--- src/rtl/motion_update_broadcaster.sv ---
// Motion-update broadcast transmitter: scans every cell, resolves each particle's destination cell and broadcasts it.
// Optional MU_BROADCAST_STALL_EN adds in_stall, which pauses read issue while in-flight reads drain.

module mu_axis_resolve #(
  parameter int DATA_WIDTH    = 32,
  parameter int CELL_ID_WIDTH = 4,
  parameter int CELL_NUM      = 4
)(
  input  logic [DATA_WIDTH-1:0]    comp,
  input  logic [CELL_ID_WIDTH-1:0] src,
  output logic [DATA_WIDTH-1:0]    comp_clr,
  output logic [CELL_ID_WIDTH-1:0] dst
);
  localparam logic [CELL_ID_WIDTH-1:0] NC  = CELL_ID_WIDTH'(CELL_NUM);
  localparam logic [CELL_ID_WIDTH-1:0] ONE = CELL_ID_WIDTH'(1);

  always_comb begin
    comp_clr = comp;
    comp_clr[DATA_WIDTH-1 -: 2] = 2'b00;
    dst = src;
    // 10 is not a legal crossing code and is treated as stay
    case (comp[DATA_WIDTH-1 -: 2])
      2'b01:   dst = (src == NC)  ? ONE : src + ONE;
      2'b11:   dst = (src == ONE) ? NC  : src - ONE;
      default: dst = src;
    endcase
  end
endmodule

module motion_update_broadcaster #(
  parameter int DATA_WIDTH    = 32,
  parameter int ADDR_WIDTH    = 8,
  parameter int PARTICLE_NUM  = 220,
  parameter int CELL_ID_WIDTH = 4,
  parameter int CELL_NUM_X    = 4,
  parameter int CELL_NUM_Y    = 4,
  parameter int CELL_NUM_Z    = 4
)(
  input  logic                       clk,
  input  logic                       rst,
  input  logic                       start,
  output logic [3*CELL_ID_WIDTH-1:0] out_rd_cell,
  output logic [ADDR_WIDTH-1:0]      out_rd_address,
  output logic                       out_rden,
  input  logic [3*DATA_WIDTH-1:0]    in_readout,
`ifdef MU_BROADCAST_STALL_EN
  input  logic                       in_stall,
`endif
  output logic                       out_motion_update_enable,
  output logic [3*DATA_WIDTH-1:0]    out_data,
  output logic [3*CELL_ID_WIDTH-1:0] out_data_dst_cell,
  output logic                       out_data_valid,
  output logic                       out_busy,
  output logic                       out_done
);
  localparam int STAGES = 2;
  localparam logic [2:0] S_IDLE      = 3'd0;
  localparam logic [2:0] S_READ_NUM  = 3'd1;
  localparam logic [2:0] S_WAIT_NUM  = 3'd2;
  localparam logic [2:0] S_STREAM    = 3'd3;
  localparam logic [2:0] S_NEXT_CELL = 3'd4;
  localparam logic [2:0] S_DRAIN     = 3'd5;
  localparam logic [2:0] S_TAIL      = 3'd6;

  localparam logic [CELL_ID_WIDTH-1:0] ONE = CELL_ID_WIDTH'(1);
  localparam logic [CELL_ID_WIDTH-1:0] NX  = CELL_ID_WIDTH'(CELL_NUM_X);
  localparam logic [CELL_ID_WIDTH-1:0] NY  = CELL_ID_WIDTH'(CELL_NUM_Y);
  localparam logic [CELL_ID_WIDTH-1:0] NZ  = CELL_ID_WIDTH'(CELL_NUM_Z);
  localparam logic [ADDR_WIDTH-1:0]    PNUM = ADDR_WIDTH'(PARTICLE_NUM);

  typedef struct packed {
    logic [CELL_ID_WIDTH-1:0] x;
    logic [CELL_ID_WIDTH-1:0] y;
    logic [CELL_ID_WIDTH-1:0] z;
  } cell_t;

  logic [2:0]            state;
  cell_t                 cur;
  logic [1:0]            wait_cnt, tail_cnt;
  logic [ADDR_WIDTH-1:0] count, addr_cnt;
  logic [ADDR_WIDTH-1:0] num_raw, num_clamp;
  logic                  fsm_hold;

  logic [STAGES-1:0]                      vld_pipe;
  logic [STAGES-1:0][3*CELL_ID_WIDTH-1:0] cell_pipe;
  logic [2:0][DATA_WIDTH-1:0]             comp_clr;
  logic [2:0][CELL_ID_WIDTH-1:0]          dst_axis;

  assign num_raw   = in_readout[ADDR_WIDTH-1:0];
  assign num_clamp = (num_raw > PNUM) ? PNUM : num_raw;

`ifdef MU_BROADCAST_STALL_EN
  // WAIT_NUM is never held: it must catch the count on its fixed-latency cycle
  assign fsm_hold = in_stall &&
                    (state == S_READ_NUM || state == S_STREAM || state == S_NEXT_CELL);
`else
  assign fsm_hold = 1'b0;
`endif

  always_ff @(posedge clk) begin
    if (rst) begin
      state                    <= S_IDLE;
      cur                      <= '{x: ONE, y: ONE, z: ONE};
      wait_cnt                 <= '0;
      tail_cnt                 <= '0;
      count                    <= '0;
      addr_cnt                 <= '0;
      out_rden                 <= 1'b0;
      out_rd_address           <= '0;
      out_rd_cell              <= '0;
      out_motion_update_enable <= 1'b0;
      out_busy                 <= 1'b0;
      out_done                 <= 1'b0;
    end else begin
      out_rden <= 1'b0;
      out_done <= 1'b0;
      if (!fsm_hold) begin
        case (state)
          S_IDLE: if (start) begin
            state                    <= S_READ_NUM;
            cur                      <= '{x: ONE, y: ONE, z: ONE};
            out_motion_update_enable <= 1'b1;
            out_busy                 <= 1'b1;
          end
          S_READ_NUM: begin
            out_rden       <= 1'b1;
            out_rd_address <= '0;
            out_rd_cell    <= cur;
            wait_cnt       <= '0;
            state          <= S_WAIT_NUM;
          end
          S_WAIT_NUM: begin
            if (wait_cnt == 2'd2) begin
              count    <= num_clamp;
              addr_cnt <= ADDR_WIDTH'(1);
              state    <= (num_clamp == '0) ? S_NEXT_CELL : S_STREAM;
            end else begin
              wait_cnt <= wait_cnt + 2'd1;
            end
          end
          S_STREAM: begin
            out_rden       <= 1'b1;
            out_rd_address <= addr_cnt;
            out_rd_cell    <= cur;
            addr_cnt       <= addr_cnt + ADDR_WIDTH'(1);
            if (addr_cnt == count) state <= S_NEXT_CELL;
          end
          S_NEXT_CELL: begin
            if (cur.x != NX) begin
              cur.x <= cur.x + ONE;
              state <= S_READ_NUM;
            end else begin
              cur.x <= ONE;
              if (cur.y != NY) begin
                cur.y <= cur.y + ONE;
                state <= S_READ_NUM;
              end else begin
                cur.y <= ONE;
                if (cur.z != NZ) begin
                  cur.z <= cur.z + ONE;
                  state <= S_READ_NUM;
                end else begin
                  cur.z <= ONE;
                  state <= S_DRAIN;
                end
              end
            end
          end
          // Pipeline empty here means the final broadcast is sitting in the output register
          S_DRAIN: if (!out_rden && vld_pipe == '0) begin
            out_motion_update_enable <= 1'b0;
            tail_cnt                 <= '0;
            state                    <= S_TAIL;
          end
          S_TAIL: begin
            if (tail_cnt == 2'd2) begin
              out_done <= 1'b1;
              out_busy <= 1'b0;
              state    <= S_IDLE;
            end else begin
              tail_cnt <= tail_cnt + 2'd1;
            end
          end
          default: state <= S_IDLE;
        endcase
      end
    end
  end

  // Tracks which reads return particle records, aligned with in_readout
  always_ff @(posedge clk) begin
    if (rst) begin
      vld_pipe  <= '0;
      cell_pipe <= '0;
    end else begin
      vld_pipe  <= {vld_pipe[0], out_rden && (out_rd_address != '0)};
      cell_pipe <= {cell_pipe[0], out_rd_cell};
    end
  end

  for (genvar g = 0; g < 3; g++) begin : g_axis
    localparam int NUM = (g == 0) ? CELL_NUM_X : (g == 1) ? CELL_NUM_Y : CELL_NUM_Z;
    mu_axis_resolve #(
      .DATA_WIDTH(DATA_WIDTH), .CELL_ID_WIDTH(CELL_ID_WIDTH), .CELL_NUM(NUM)
    ) u_axis (
      .comp    (in_readout[g*DATA_WIDTH +: DATA_WIDTH]),
      .src     (cell_pipe[STAGES-1][(2-g)*CELL_ID_WIDTH +: CELL_ID_WIDTH]),
      .comp_clr(comp_clr[g]),
      .dst     (dst_axis[g])
    );
  end

  always_ff @(posedge clk) begin
    if (rst) begin
      out_data          <= '0;
      out_data_dst_cell <= '0;
      out_data_valid    <= 1'b0;
    end else begin
      out_data_valid <= vld_pipe[STAGES-1];
      if (vld_pipe[STAGES-1]) begin
        out_data          <= comp_clr;
        out_data_dst_cell <= {dst_axis[0], dst_axis[1], dst_axis[2]};
      end
    end
  end
endmodule

--- config.mk ---
export PLATFORM = asap7
export DESIGN_NAME = motion_update_broadcaster
export DESIGN_NICKNAME = d
export VERILOG_FILES = /design/src/rtl/motion_update_broadcaster.sv
export SDC_FILE = /design/constraint.sdc
export NUM_CORES = 1
export LEC_CHECK = 0
export CAP_MARGIN = 5
export CELL_PAD_IN_SITES_DETAIL_PLACEMENT = 0
export CELL_PAD_IN_SITES_GLOBAL_PLACEMENT = 2
export CORE_ASPECT_RATIO = 1.1
export CORE_MARGIN = 1
export CORE_UTILIZATION = 38
export CORNER = WC
export CTS_CLUSTER_SIZE = 12
export DETAILED_ROUTE_END_ITERATION = 16
export DONT_BUFFER_PORTS = 1
export GPL_ROUTABILITY_DRIVEN = 1
export PLACE_DENSITY_LB_ADDON = 0.2
export SLEW_MARGIN = 20
export SYNTH_ARGS = -nofsm -noshare
export SYNTH_HDL_FRONTEND = slang
export SYNTH_SLANG_ARGS = --single-unit
--- constraint.sdc ---
# times in ps, capacitances in fF
create_clock -name clk -period 470 [get_ports clk]
set_input_delay 23.5 -clock clk [delete_from_list [all_inputs] [get_ports clk]]
set_output_delay 23.5 -clock clk [all_outputs]
set_load 5 [all_outputs]
**Word level (Yosys, flattened, before mapping)**

Index checks and enable logic that the tools add are counted.

- Order comparisons: 1
- Reductions and logical operators: 26
- Equality and inequality tests: 33
- Bitwise gates (word level): 1
- $add $sub $neg: 12
- Muxes and demuxes: 42

Operators with widths:

| operator | count |
|---|---|
| $mux 4 | 10 |
| $pmux 8 s2 | 2 |
| $mux 3 | 9 |
| $add 4x1->4 const B | 6 |
| $mux 8 | 3 |
| $pmux 12 s2 | 1 |
| $pmux 4 s2 | 3 |
| $pmux 3 s7 | 1 |
| $ne 2x2->1 const B | 9 |
| $reduce_bool 2->1 | 7 |
| $eq 4x1->1 const B | 3 |
| $eq 4x3->1 const B | 3 |
| $mux 12 | 1 |
| $ne 4x3->1 const B | 3 |
| $reduce_and 3->1 | 4 |
| $sub 4x1->4 const B | 3 |
| $eq 2x2->1 const B | 5 |
| $eq 3x3->1 const B | 3 |
| $add 8x1->8 const B | 1 |
| $eq 8x8->1 | 1 |
| $gt 8x8->1 const B | 1 |
| $logic_not 8->1 | 1 |
| $pmux 2 s2 | 2 |
| $reduce_and 2->1 | 4 |
| other kinds (16) | 29 |

- Register bits after elaboration: 188
- Input bits: 99
- Word-level logic and storage cells: 135
- Output and inout bits: 133

**Logic depth before layout (Yosys ltp)**

Gate-level depths: netlist (run 1).

- Depth after elaboration: 6
- Depth in mapped cells: 7
- Mapped depth without buffers: 5

**Cells and area by module**

From an unflattened synthesis (run 1), not the netlist that was laid out.

- Cells, all modules: 1155
- Area total of the unflattened synthesis: 137.548 µm²

Modules (own cells, without submodules):

| module | cells each | area each (µm²) | sequential area each (µm²) | times used |
|---|---|---|---|---|
| motion_update_broadcaster | 996 | 123.857 | 56.570 | 1 |
| mu_axis_resolve | 53 | 4.564 | 0.000 | 3 |

**Least setup slack after synthesis (run 1)**

No wires, ideal clock.

- Kind: register to register
- Start: register state[1]
- End: register cur[2] (netlist name)
- Library setup time: 29.9 ps
- Cell stages (with the launch flop): 8
- Clock period less this slack: 435.2 ps
- Path buffers: 2
- Slack: 34.8 ps
- Arrival: 405.4 ps
- Data required time: 440.1 ps
- Cell sequence: DFFHQNx1 -> BUFx3 -> AND3x1 -> NAND2x1 -> AO32x1 -> BUFx6f -> OR5x1 -> AOI21x1

- Word-level cells in the longest chain between the ends: 3
- Elaborated cells on any way between the ends: 8
- Those cells by class: eq/ne (4); mux (1); reduce/logical (3)

Ends and longest elaborated chain:

| element | RTL line | text |
|---|---|---|
| start: declaration | 77 | `logic [2:0] state;` |
| start signal: assignment | 136 | `state <= (num_clamp == '0) ? S_NEXT_CELL : S_STREAM;` |
| $eq 3x3->1 or $logic_not 3->1 (tied branches) | 118 | `case (state)` |
| $ne 2x2->1 (no line) or $reduce_bool 2->1 (tied branches) | - |  |
| $reduce_and 4->1 (no line) | - |  |
| end signal: assignment | 103 | `cur <= '{x: ONE, y: ONE, z: ONE};` |
| end signal: assignment | 121 | `cur <= '{x: ONE, y: ONE, z: ONE};` |
| end: declaration | 78 | `cell_t cur;` |

Several ways; a longest one is shown, not always the timed one.
A chain may end at the register's enable or synchronous reset.

**Final worst setup path (run 1)**

- Start: register state[2]
- End: register cur[3] (netlist name)

Same word-level chain as after synthesis.

==> impl_metrics.py, run 1 <==
metrics = {
    "pwr": {
        "clkPwrFrac_pct": 31.7,
        "switching_share_pct": 30.8,
        "p_sw_mw": 0.305,
        "peakVddDrop_mv": 2.64,
        "sequentialPowerShare_pct": 45.2,
        "p_per_area_nw_per_um2": 6620,
        "comb_power_share_pct": 23.1,
        "p_leak_nw": 2140,
        "internal_power_mw": 0.683,
    },
    "synth": {
        "postSynthCellCount": 1021,
        "synthTopCellsByArea": "DFFHQNx1 44%, OA211x2 9.8%, BUFx2 9.3%, OR2x2 6.6%, INVx1 5.8%",
        "syn_avg_cell_area_sq_um": 0.123,
        "yosys.area.top_type_share_pct": 43.6,
        "synth_sequential_area_ratio_pct": 43.6,
        "netlist_area_sq_um": 126,
        "ys_types": 30,
        "synth_area_leader_cell": "DFFHQNx1",
        "yosysWarningCount": 1,
        "synth-seq-cells": 188,
    },
    "clock_tree": {
        "cts-root-buf": "BUFx4",
        "clockBufferDepth": 2,
        "cts_max_level": 4,
        "cts_num_sinks": 188,
        "numCtsBuffers": 17,
        "clk_pin_slew_ps": 31,
        "cts_tree": "built",
        "clk_latency_ps": 130,
    },
    "timing": {
        "rsz0062_at_grt": "no",
        "fin_setup_tns_ps": 0,
        "fmax_mhz": 2220,
        "setup_slack_ps": 19.6,
        "finalHoldViolCount": 0,
        "layout_min_cycle_time_ps": 450,
        "setup_viol": 0,
        "tightestPinTransition_ps": 178,
        "slew_headroom_pct": 44.5,
        "drv_slew": 0,
        "period_share_pct": 95.8,
        "clock_skew_ps": 11.2,
    },
    "floorplan": {
        "std_cell_rows": 70,
        "core_sq_um": 327,
        "die_y_um": 21.1,
        "num_io_pins": 232,
        "die_area_sq_um": 408,
        "die_w_um": 19.3,
        "start_util_pct": 38.5,
    },
    "routing": {
        "wire_per_inst_um": 2.06,
        "first_iter_violations": 230,
        "drc": 0,
        "vias": 8931,
        "wirelength_um": 2830,
        "firstDrtPassIters": 4,
        "viasPerCell": 6.50,
        "drtAntennaViolNets": 0,
    },
    "setup_path": {
        "end_kind": "register",
        "crit_type": "register to register",
        "slowest_delay_ps": 89,
        "path_cells": "BUFx3 > AND3x1 > NAND2x1 > BUFx2 > AO32x1 > BUFx2 > OAI21x1 > AND3x1",
        "cp.required_ps": 574,
        "startpoint_type": "register",
        "crit_path_max_fanout": 12,
        "worstPathArrival_ps": 554,
        "critical-path-slowest-cell": "DFFHQNx1",
    },
    "min_path": {
        "hp-class": "input pin to register",
    },
    "placement": {
        "dp_hpwl_um": 1840,
        "dpl_cell_area_sq_um": 121,
        "io_buffers": 0,
        "routabilityCongestion": 0.547,
        "dp_slack_ps": 37.4,
        "dp.cells": 1033,
    },
    "cells_and_area": {
        "n_fill_cell": 1695,
        "diodes": 0,
        "final-seq-area_sq_um": 54.9,
        "nNetsFinal": 1321,
        "multi_input_area_sq_um": 51.4,
        "drive_gt1_share_pct": 53.4,
        "final_core_util_pct": 45.8,
        "syn_to_final_growth_pct": 19.0,
        "stdcell_area_sq_um": 150,
        "fin_cells": 1375,
    },
    "status": {
        "status": "completed",
    },
    "global_routing": {
        "grt_use_total_pct": 8.19,
        "grt_max_degree": 50,
        "grt_pass1_vias": 8162,
        "grt_pass1_wl_um": 4190,
        "overflow": 0,
    },
    "flow_run": {
        "drv_cap": 0,
    },
}
routing by layer:
metal | vias up | wire length, um | GRT usage [%]
M1 | 3594 | - | -
M2 | 4707 | 1100 | 18.5
M3 | 484 | 1320 | 16.1
M4 | 146 | 288 | 2.82
M5 | 0 | 126 | 2.68
M6 | 0 | 0 | 0
M7 | - | 0 | 0
worst paths after layout:
kind,startpoint,end,slack (ps),cells past startpoint
max reg2reg,state[2],cur[3],20,8
max,state[2],cur[3],20,8
min,in_readout[94],out_data_dst_cell[3],5,4
min reg2reg,cell_pipe[3],cell_pipe[15],64,1
critical path, delay by kind of cell (launching register included):
kind | cells | cell delay, ps
buffers and inverters | 3 | 133
AOI/OAI and AO/OA | 2 | 88
DFF | 1 | 89
and+or+nand+nor | 3 | 110
layout by cell type (no fill, tap or decap), types with 16 or more instances in the layout:
cell type  synthesis  routed
NAND2x1           28      28
INVx1            168     166
BUFx2            160     329
AO21x1            35      35
OR3x1             27      27
OA21x2            26      26
BUFx10             0      17
XNOR2x2           16      16
DFFHQNx1         188     187
OR2x2             95      95
OA211x2          106     106
NOR2x1            36      36
AND2x2            32      32
registers in the layout, indices dropped and copies added (netlist names):
signal,flops
out_rd_cell,12
out_data_dst_cell,12
out_done,1
out_rden,1
cur,12
out_busy,1
count,8
tail_cnt,2
state,3
out_rd_address,8
wait_cnt,2
out_data,90
vld_pipe,2
out_data_valid,1
cell_pipe,24
out_motion_update_enable,1
addr_cnt,8
cell families (layout without fill, tap and decap cells):
logic type      Yosys count  in the layout  share of synthesized area [%]
compound gates          204            204                           18.2
xor+xnor                 24             24                           3.06
buf+inv                 332            541                           15.5
flops                   188            188                           43.6
other cells               1              6                         0.0348
simple gates            272            272                           19.6
final cells by class:
cell class,instances,share of cell area (%)
Sequential cell,188,36.7
Multi-Input combinational cell,500,34.3
Timing Repair Buffer,341,17.0
Inverter,168,4.96
Tap cell,140,2.73
Clock buffer,19,2.68
Clock inverter,13,1.50
Tie cell,6,0.175
power by group through the flow:
| stage | logic, mW | registers [mW] | clock network, mW |
|---|---|---|---|
| 2_1_floorplan | 0.192 | 0.456 | 0 |
| 3_3_place_gp | 0.203 | 0.463 | 0 |
| 3_5_place_dp | 0.201 | 0.463 | 0 |
| 4_1_cts | 0.220 | 0.449 | 0.320 |
| 5_1_grt | 0.242 | 0.449 | 0.330 |
| 6_report | 0.229 | 0.447 | 0.314 |
through the flow:
step / power, mW / hold WS, ps
final: 0.990 / 5.26
after CTS: 0.989 / -53.0
after floorplan: 0.648 / 53.5
after detailed placement: 0.664 / 34.6
after global placement: 0.666 / 36.7
after global routing: 1.02 / -0.890
synthesized netlist by cell type:
cell type	count
XOR2x2	8
BUFx3	2
XNOR2x2	16
AND5x1	1
AO21x1	35
AO32x1	2
AO221x1	2
OR5x1	9
TIELOx1	1
NAND2x1	28
OA21x2	26
AND3x1	14
OA211x2	106
AND2x2	32
OR3x1	27
DFFHQNx1	188
OAI21x1	10
NOR2x1	36
BUFx2	160
AND4x1	14
OR4x1	13
AOI221x1	1
BUFx6f	2
OR2x2	95
AOI21x1	12
INVx1	168
OAI22x1	9
AO22x1	1
NOR3x1	2
NAND2x2	1
what timing repair did:
item,CTS,global route
endpoints found under the hold margin,176,42
hold buffers,215,92
endpoints found under the setup margin,0,3
setup buffers,0,3
Power figures use the tool's default switching activity.
==> run 2, diff against run 1 <==
--- a/config.mk
+++ b/config.mk
@@ -5,10 +5,10 @@
 export SDC_FILE = /design/constraint.sdc
 export NUM_CORES = 1
 export LEC_CHECK = 0
+export ABC_AREA = 1
 export CAP_MARGIN = 5
 export CELL_PAD_IN_SITES_DETAIL_PLACEMENT = 0
 export CELL_PAD_IN_SITES_GLOBAL_PLACEMENT = 2
-export CORE_ASPECT_RATIO = 1.1
 export CORE_MARGIN = 1
 export CORE_UTILIZATION = 38
 export CORNER = WC
==> run 2 against run 1 <==
Net effect:
- via count increased by 4.4%
- area after synthesis decreased by 1.4%
- power increased by 7.8%
- sequential cell count unchanged
- combinational power increased by 21%
- sequential power increased by 2%
- non-clock buffer count increased by 74
- clock-buffer cell count increased by 5
- clock skew decreased by 2.4 ps
- register-to-register slack improved by 3 ps
- utilization increased by 4.2 points
- critical path type unchanged
- critical endpoint is now state[0]
- largest cell class is now multi-input combinational cells
==> impl_metrics.py, run 2 <==
metrics = {
    "timing": {
        "rsz0062_at_grt": "no",
        "finalHoldViolCount": 0,
        "fmax_mhz": 2230,
        "tightestPinTransition_ps": 223,
        "clock_skew_ps": 8.81,
        "period_share_pct": 95.2,
        "layout_min_cycle_time_ps": 447,
        "setup_viol": 0,
        "slew_headroom_pct": 30.3,
        "drv_slew": 0,
        "fin_setup_tns_ps": 0,
    },
    "cells_and_area": {
        "syn_to_final_growth_pct": 29.4,
        "final_core_util_pct": 50.0,
        "final-seq-area_sq_um": 54.9,
        "fin_cells": 1491,
        "mostFrequentLayoutCells": "407 x BUFx2, 222 x OA21x2, 185 x DFFHQNx1",
        "max_flop_register": "out_data",
        "nNetsFinal": 1445,
        "multi_input_area_sq_um": 55.9,
        "drive_gt1_share_pct": 55.3,
        "largest_reg_flops": 90,
        "n_fill_cell": 1569,
        "diodes": 0,
        "top_regs": "out_data: 90 flops, cell_pipe: 24 flops",
        "layout_commonest_cell": "BUFx2",
    },
    "placement": {
        "dp.cells": 1059,
        "dp_hpwl_um": 1800,
        "io_buffers": 0,
        "routabilityCongestion": 0.545,
    },
    "routing": {
        "wire_per_inst_um": 1.89,
        "drtAntennaViolNets": 0,
        "drc": 0,
        "vias": 9320,
        "wirelength_um": 2820,
        "first_iter_violations": 180,
        "firstDrtPassIters": 3,
        "viasPerCell": 6.25,
    },
    "synth": {
        "async_flop_share_pct": 0,
        "synth_sequential_area_ratio_pct": 44.2,
        "synthTopCellsByArea": "DFFHQNx1 44%, OA21x2 18%, INVx1 6.4%, NOR2x1 5.4%, NAND2x1 3.7%",
        "yosys.area.top_type_share_pct": 44.2,
        "postSynthCellCount": 968,
        "yosysWarningCount": 1,
        "synth_compound_area_share_pct": 27.6,
        "synth_commonest_cells": "222 x OA21x2, 188 x DFFHQNx1, 181 x INVx1",
        "synth_xor_area_share_pct": 2.20,
        "synth_ff_type": "DFFHQNx1",
        "synth_area_leader_cell": "DFFHQNx1",
        "synth-seq-cells": 188,
        "synthAdderAreaFrac_pct": 0,
        "syn_avg_cell_area_sq_um": 0.128,
        "ys_types": 40,
        "netlist_area_sq_um": 124,
        "synth-simple-area-share_pct": 15.3,
        "synth_comb_area_leader": "compound AO/OA/AOI/OAI gates",
        "yosysMostFrequentCell": "OA21x2",
    },
    "floorplan": {
        "die_w_um": 20.1,
        "std_cell_rows": 66,
        "start_util_pct": 38.7,
        "die_area_sq_um": 402,
        "core_sq_um": 320,
        "num_io_pins": 232,
        "die_y_um": 20.1,
    },
    "setup_path": {
        "crit_type": "register to register",
        "r2r-start": "state[0]",
        "startpoint_type": "register",
        "cp.required_ps": 595,
        "crit_path_max_fanout": 9,
        "end_kind": "register",
        "critPathLaunch": "state[0]",
        "worstPathArrival_ps": 572,
    },
    "pwr": {
        "p_total_mw": 1.07,
        "switching_share_pct": 30.4,
        "p_leak_nw": 2180,
        "p_per_area_nw_per_um2": 6660,
        "p_sw_mw": 0.324,
        "clkPwrFrac_pct": 31.4,
        "peakVddDrop_mv": 2.66,
        "comb_power_share_pct": 25.9,
        "sequentialPowerShare_pct": 42.7,
        "internal_power_mw": 0.740,
    },
    "global_routing": {
        "grt_pass1_wl_um": 4150,
        "overflow": 0,
        "grt_pass1_vias": 8030,
        "grt_max_degree": 100,
        "grt_use_total_pct": 8.03,
    },
    "clock_tree": {
        "cts_max_level": 4,
        "cts_num_sinks": 188,
        "cts_setup_buffers": 0,
        "cts_tree": "built",
        "clk_latency_ps": 128,
        "clockBufferDepth": 2,
        "clk_pin_slew_ps": 26,
        "numCtsBuffers": 17,
        "cts-root-buf": "BUFx4",
    },
    "status": {
        "status": "completed",
    },
    "min_path": {
        "hp-class": "input pin to register",
        "hold_start": "in_readout[79]",
    },
    "flow_run": {
        "drv_cap": 0,
    },
}
## run 2: area by class of cell
cell class	count	area share, %
Timing Repair Buffer	415	19.2
Multi-Input combinational cell	532	34.9
Tap cell	132	2.40
Sequential cell	188	34.2
Clock inverter	8	0.582
Inverter	186	5.23
Tie cell	6	0.164
Clock buffer	24	3.32
## run 2: per-stage QoR
stage / hold slack (ps) / cell area (sq um) / setup slack (ps)
after floorplan: 36.7 / 124 / 91.3
after global placement: 27.1 / 125 / 39.9
after detailed placement: 25.5 / 125 / 38.4
after CTS: -77.6 / 147 / 13.6
after global routing: -1.19 / 160 / 5.88
final: 5.95 / 160 / 22.6
## run 2: kinds of logic (layout without fill, tap and decap cells)
logic type / after synthesis / in the layout
other: 1 / 6
buffers and inverters: 247 / 633
XOR/XNOR: 17 / 17
AO/OA/AOI/OAI: 316 / 316
AND/OR/NAND/NOR: 199 / 199
flip-flops: 188 / 188
## run 2: power by group through the flow
stage | combinational [mW] | sequential [mW] | clock [mW]
2_1_floorplan | 0.226 | 0.459 | 0
3_3_place_gp | 0.232 | 0.470 | 0
3_5_place_dp | 0.231 | 0.470 | 0
4_1_cts | 0.259 | 0.456 | 0.343
5_1_grt | 0.291 | 0.458 | 0.353
6_report | 0.276 | 0.456 | 0.335
## run 2: worst paths after layout
path / to / slack (ps) / cells past startpoint
setup / recovery: state[0] / 23 / 9
hold / removal: out_data[79] / 6 / 5
setup reg to reg: state[0] / 23 / 9
hold reg to reg: cell_pipe[15] / 65 / 1
## run 2: routing by layer
layer	vias to the layer above	wire length (um)	track usage [%]
M1	3818	-	-
M2	4888	1140	18.8
M3	470	1260	14.7
M4	144	280	3.16
M5	0	136	2.88
M6	0	0	0
M7	-	0	0
## run 2: critical path: stages (launching register included)
cell and delay, ps:
DFFHQNx2 122, INVx3 41, NAND2x2 33, NOR2x1 35, BUFx2 60, OAI21x1 39
NAND3x1 32, BUFx2 34, AOI21x1 13, BUFx2 34
## run 2: repair_timing
item | in CTS | in global routing
hold endpoints to repair | 177 | 97
endpoints found under the setup margin | 0 | 2
hold buffers | 219 | 181
==> run 3, diff against run 2 <==
--- a/config.mk
+++ b/config.mk
@@ -16,7 +16,7 @@
 export DETAILED_ROUTE_END_ITERATION = 16
 export DONT_BUFFER_PORTS = 1
 export GPL_ROUTABILITY_DRIVEN = 1
-export PLACE_DENSITY_LB_ADDON = 0.2
+export PLACE_DENSITY_LB_ADDON = 0.1
 export SLEW_MARGIN = 20
 export SYNTH_ARGS = -nofsm -noshare
 export SYNTH_HDL_FRONTEND = slang
==> run 3 against run 2 <==
Net effect:
- routed wire length grew 1.3%
- cell area is essentially flat
- clock-buffer cell count unchanged
- first-iteration DRC count fell by 7.2%
- clock power is essentially flat
- via count increased by 0.11%
- register-to-register slack worse by 2 ps
- hold slack improved by 3.7 ps
==> impl_metrics.py, run 3 (synthesis results as in run 2) <==
metrics = {
    "status": {
        "status": "completed",
    },
    "cells_and_area": {
        "syn_to_final_growth_pct": 29.4,
        "top_regs": "out_data: 90 flops, cell_pipe: 24 flops",
        "mostFrequentLayoutCells": "403 x BUFx2, 222 x OA21x2, 186 x DFFHQNx1",
        "drive_gt1_share_pct": 55.2,
        "largest_reg_flops": 90,
        "nNetsFinal": 1444,
        "stdcell_area_sq_um": 160,
        "final_core_util_pct": 50.0,
        "layout_commonest_cell": "BUFx2",
        "max_flop_register": "out_data",
        "diodes": 0,
    },
    "clock_tree": {
        "cts_tree": "built",
        "numCtsBuffers": 17,
        "cts_setup_buffers": 0,
        "cts_num_sinks": 188,
        "cts_max_level": 4,
        "clockBufferDepth": 2,
        "clk_pin_slew_ps": 25,
        "cts-root-buf": "BUFx4",
        "clk_latency_ps": 127,
    },
    "setup_path": {
        "path_cells": "NAND2x2 > NOR2x1 > NAND2x2 > BUFx2 > AND2x4 > NOR2x1 > OA21x2 > NAND2x2",
        "crit_type": "register to register",
        "critical-path-slowest-cell": "DFFHQNx1",
        "crit_path_max_fanout": 6,
        "slowest_delay_ps": 124,
        "cp.required_ps": 573,
        "cp_common_cell": "NAND2x2",
        "end_kind": "register",
        "worstPathArrival_ps": 552,
        "startpoint_type": "register",
    },
    "timing": {
        "tightestPinTransition_ps": 157,
        "clock_skew_ps": 8.62,
        "slew_headroom_pct": 50.8,
        "drv_slew": 0,
        "fin_setup_tns_ps": 0,
        "period_share_pct": 95.5,
        "layout_min_cycle_time_ps": 449,
        "hold_ws_ps": 9.65,
        "rsz0062_at_grt": "no",
        "setup_viol": 0,
        "finalHoldViolCount": 0,
        "fmax_mhz": 2230,
    },
    "pwr": {
        "sequentialPowerShare_pct": 42.6,
        "peakVddDrop_mv": 2.12,
        "clkPwrFrac_pct": 31.5,
        "p_per_area_nw_per_um2": 6630,
        "comb_power_share_pct": 25.9,
        "internal_power_mw": 0.738,
        "p_leak_nw": 2200,
        "p_sw_mw": 0.324,
        "switching_share_pct": 30.4,
    },
    "floorplan": {
        "die_y_um": 20.1,
        "std_cell_rows": 66,
        "start_util_pct": 38.7,
        "num_io_pins": 232,
        "die_area_sq_um": 402,
        "die_w_um": 20.1,
        "core_sq_um": 320,
    },
    "routing": {
        "viasPerCell": 6.26,
        "wire_per_inst_um": 1.92,
        "firstDrtPassIters": 4,
        "wirelength_um": 2860,
        "first_iter_violations": 167,
        "vias": 9330,
        "drtAntennaViolNets": 0,
        "drc": 0,
    },
    "placement": {
        "dpl_cell_area_sq_um": 124,
        "io_buffers": 0,
        "routabilityCongestion": 0.554,
        "dp_hpwl_um": 1850,
    },
    "global_routing": {
        "grt_pass1_wl_um": 4190,
        "top_usage_layer": "M2",
        "grt_max_degree": 100,
        "overflow": 0,
        "grt_use_total_pct": 8.11,
        "grt_use_m2_pct": 18.1,
        "gr-usage-m4_pct": 3.14,
        "grt_pass1_vias": 8104,
        "use_m3_pct": 15.5,
    },
    "flow_run": {
        "drv_cap": 0,
    },
    "min_path": {
        "hp-class": "input pin to register",
    },
}
==> run 3: routing by layer <==
metal | up-vias | routed length, um
M1 | 3816 | -
M2 | 4842 | 1120
M3 | 517 | 1330
M4 | 155 | 270
M5 | 0 | 136
M6 | 0 | 0
M7 | - | 0
==> run 3: stage by stage <==
step / total power, mW / setup slack, ps / std cells
floorplan: 0.686 / 91.3 / 973
global placement: 0.699 / 47.8 / 1058
detailed placement: 0.701 / 40.8 / 1058
CTS: 1.05 / 13.4 / 1310
global route: 1.10 / 0.920 / 1490
finish: 1.06 / 20.9 / 1490
==> run 3: final timing paths <==
kind	endpoint	cells after the start	from	slack [ps]
min	out_data[80]	5	in_readout[80]	10
min reg2reg	cell_pipe[13]	1	cell_pipe[1]	65
max	cur[0]	8	state[1]	21
max reg2reg	cur[0]	8	state[1]	21
==> run 3: power groups by stage <==
stage	clock (mW)	sequential, mW	combinational, mW
2_1_floorplan	0	0.459	0.226
3_3_place_gp	0	0.467	0.233
3_5_place_dp	0	0.467	0.234
4_1_cts	0.341	0.454	0.259
5_1_grt	0.353	0.455	0.290
6_report	0.335	0.453	0.276
==> run 3: what timing repair did <==
item                                    CTS  global route
hold endpoints to repair                175            96
endpoints found under the setup margin    0             1
hold buffers                            220           178
==> run 3: area by class of cell <==
type / instances / area, sq um
Sequential cell: 188 / 54.9
Clock inverter: 8 / 0.744
Inverter: 186 / 8.38
Fill cell: 1524 / 160
Tie cell: 6 / 0.262
Clock buffer: 24 / 5.32
Multi-Input combinational cell: 532 / 55.9
Timing Repair Buffer: 414 / 31.0
Tap cell: 132 / 3.85
==> run 3: worst max-delay path: cells and delay by family, from the launching register on <==
| family | cells | cell delay (ps) |
|---|---|---|
| and+or+nand+nor | 6 | 212 |
| DFF | 1 | 124 |
| AOI/OAI and AO/OA | 1 | 47 |
| buffers and inverters | 1 | 41 |
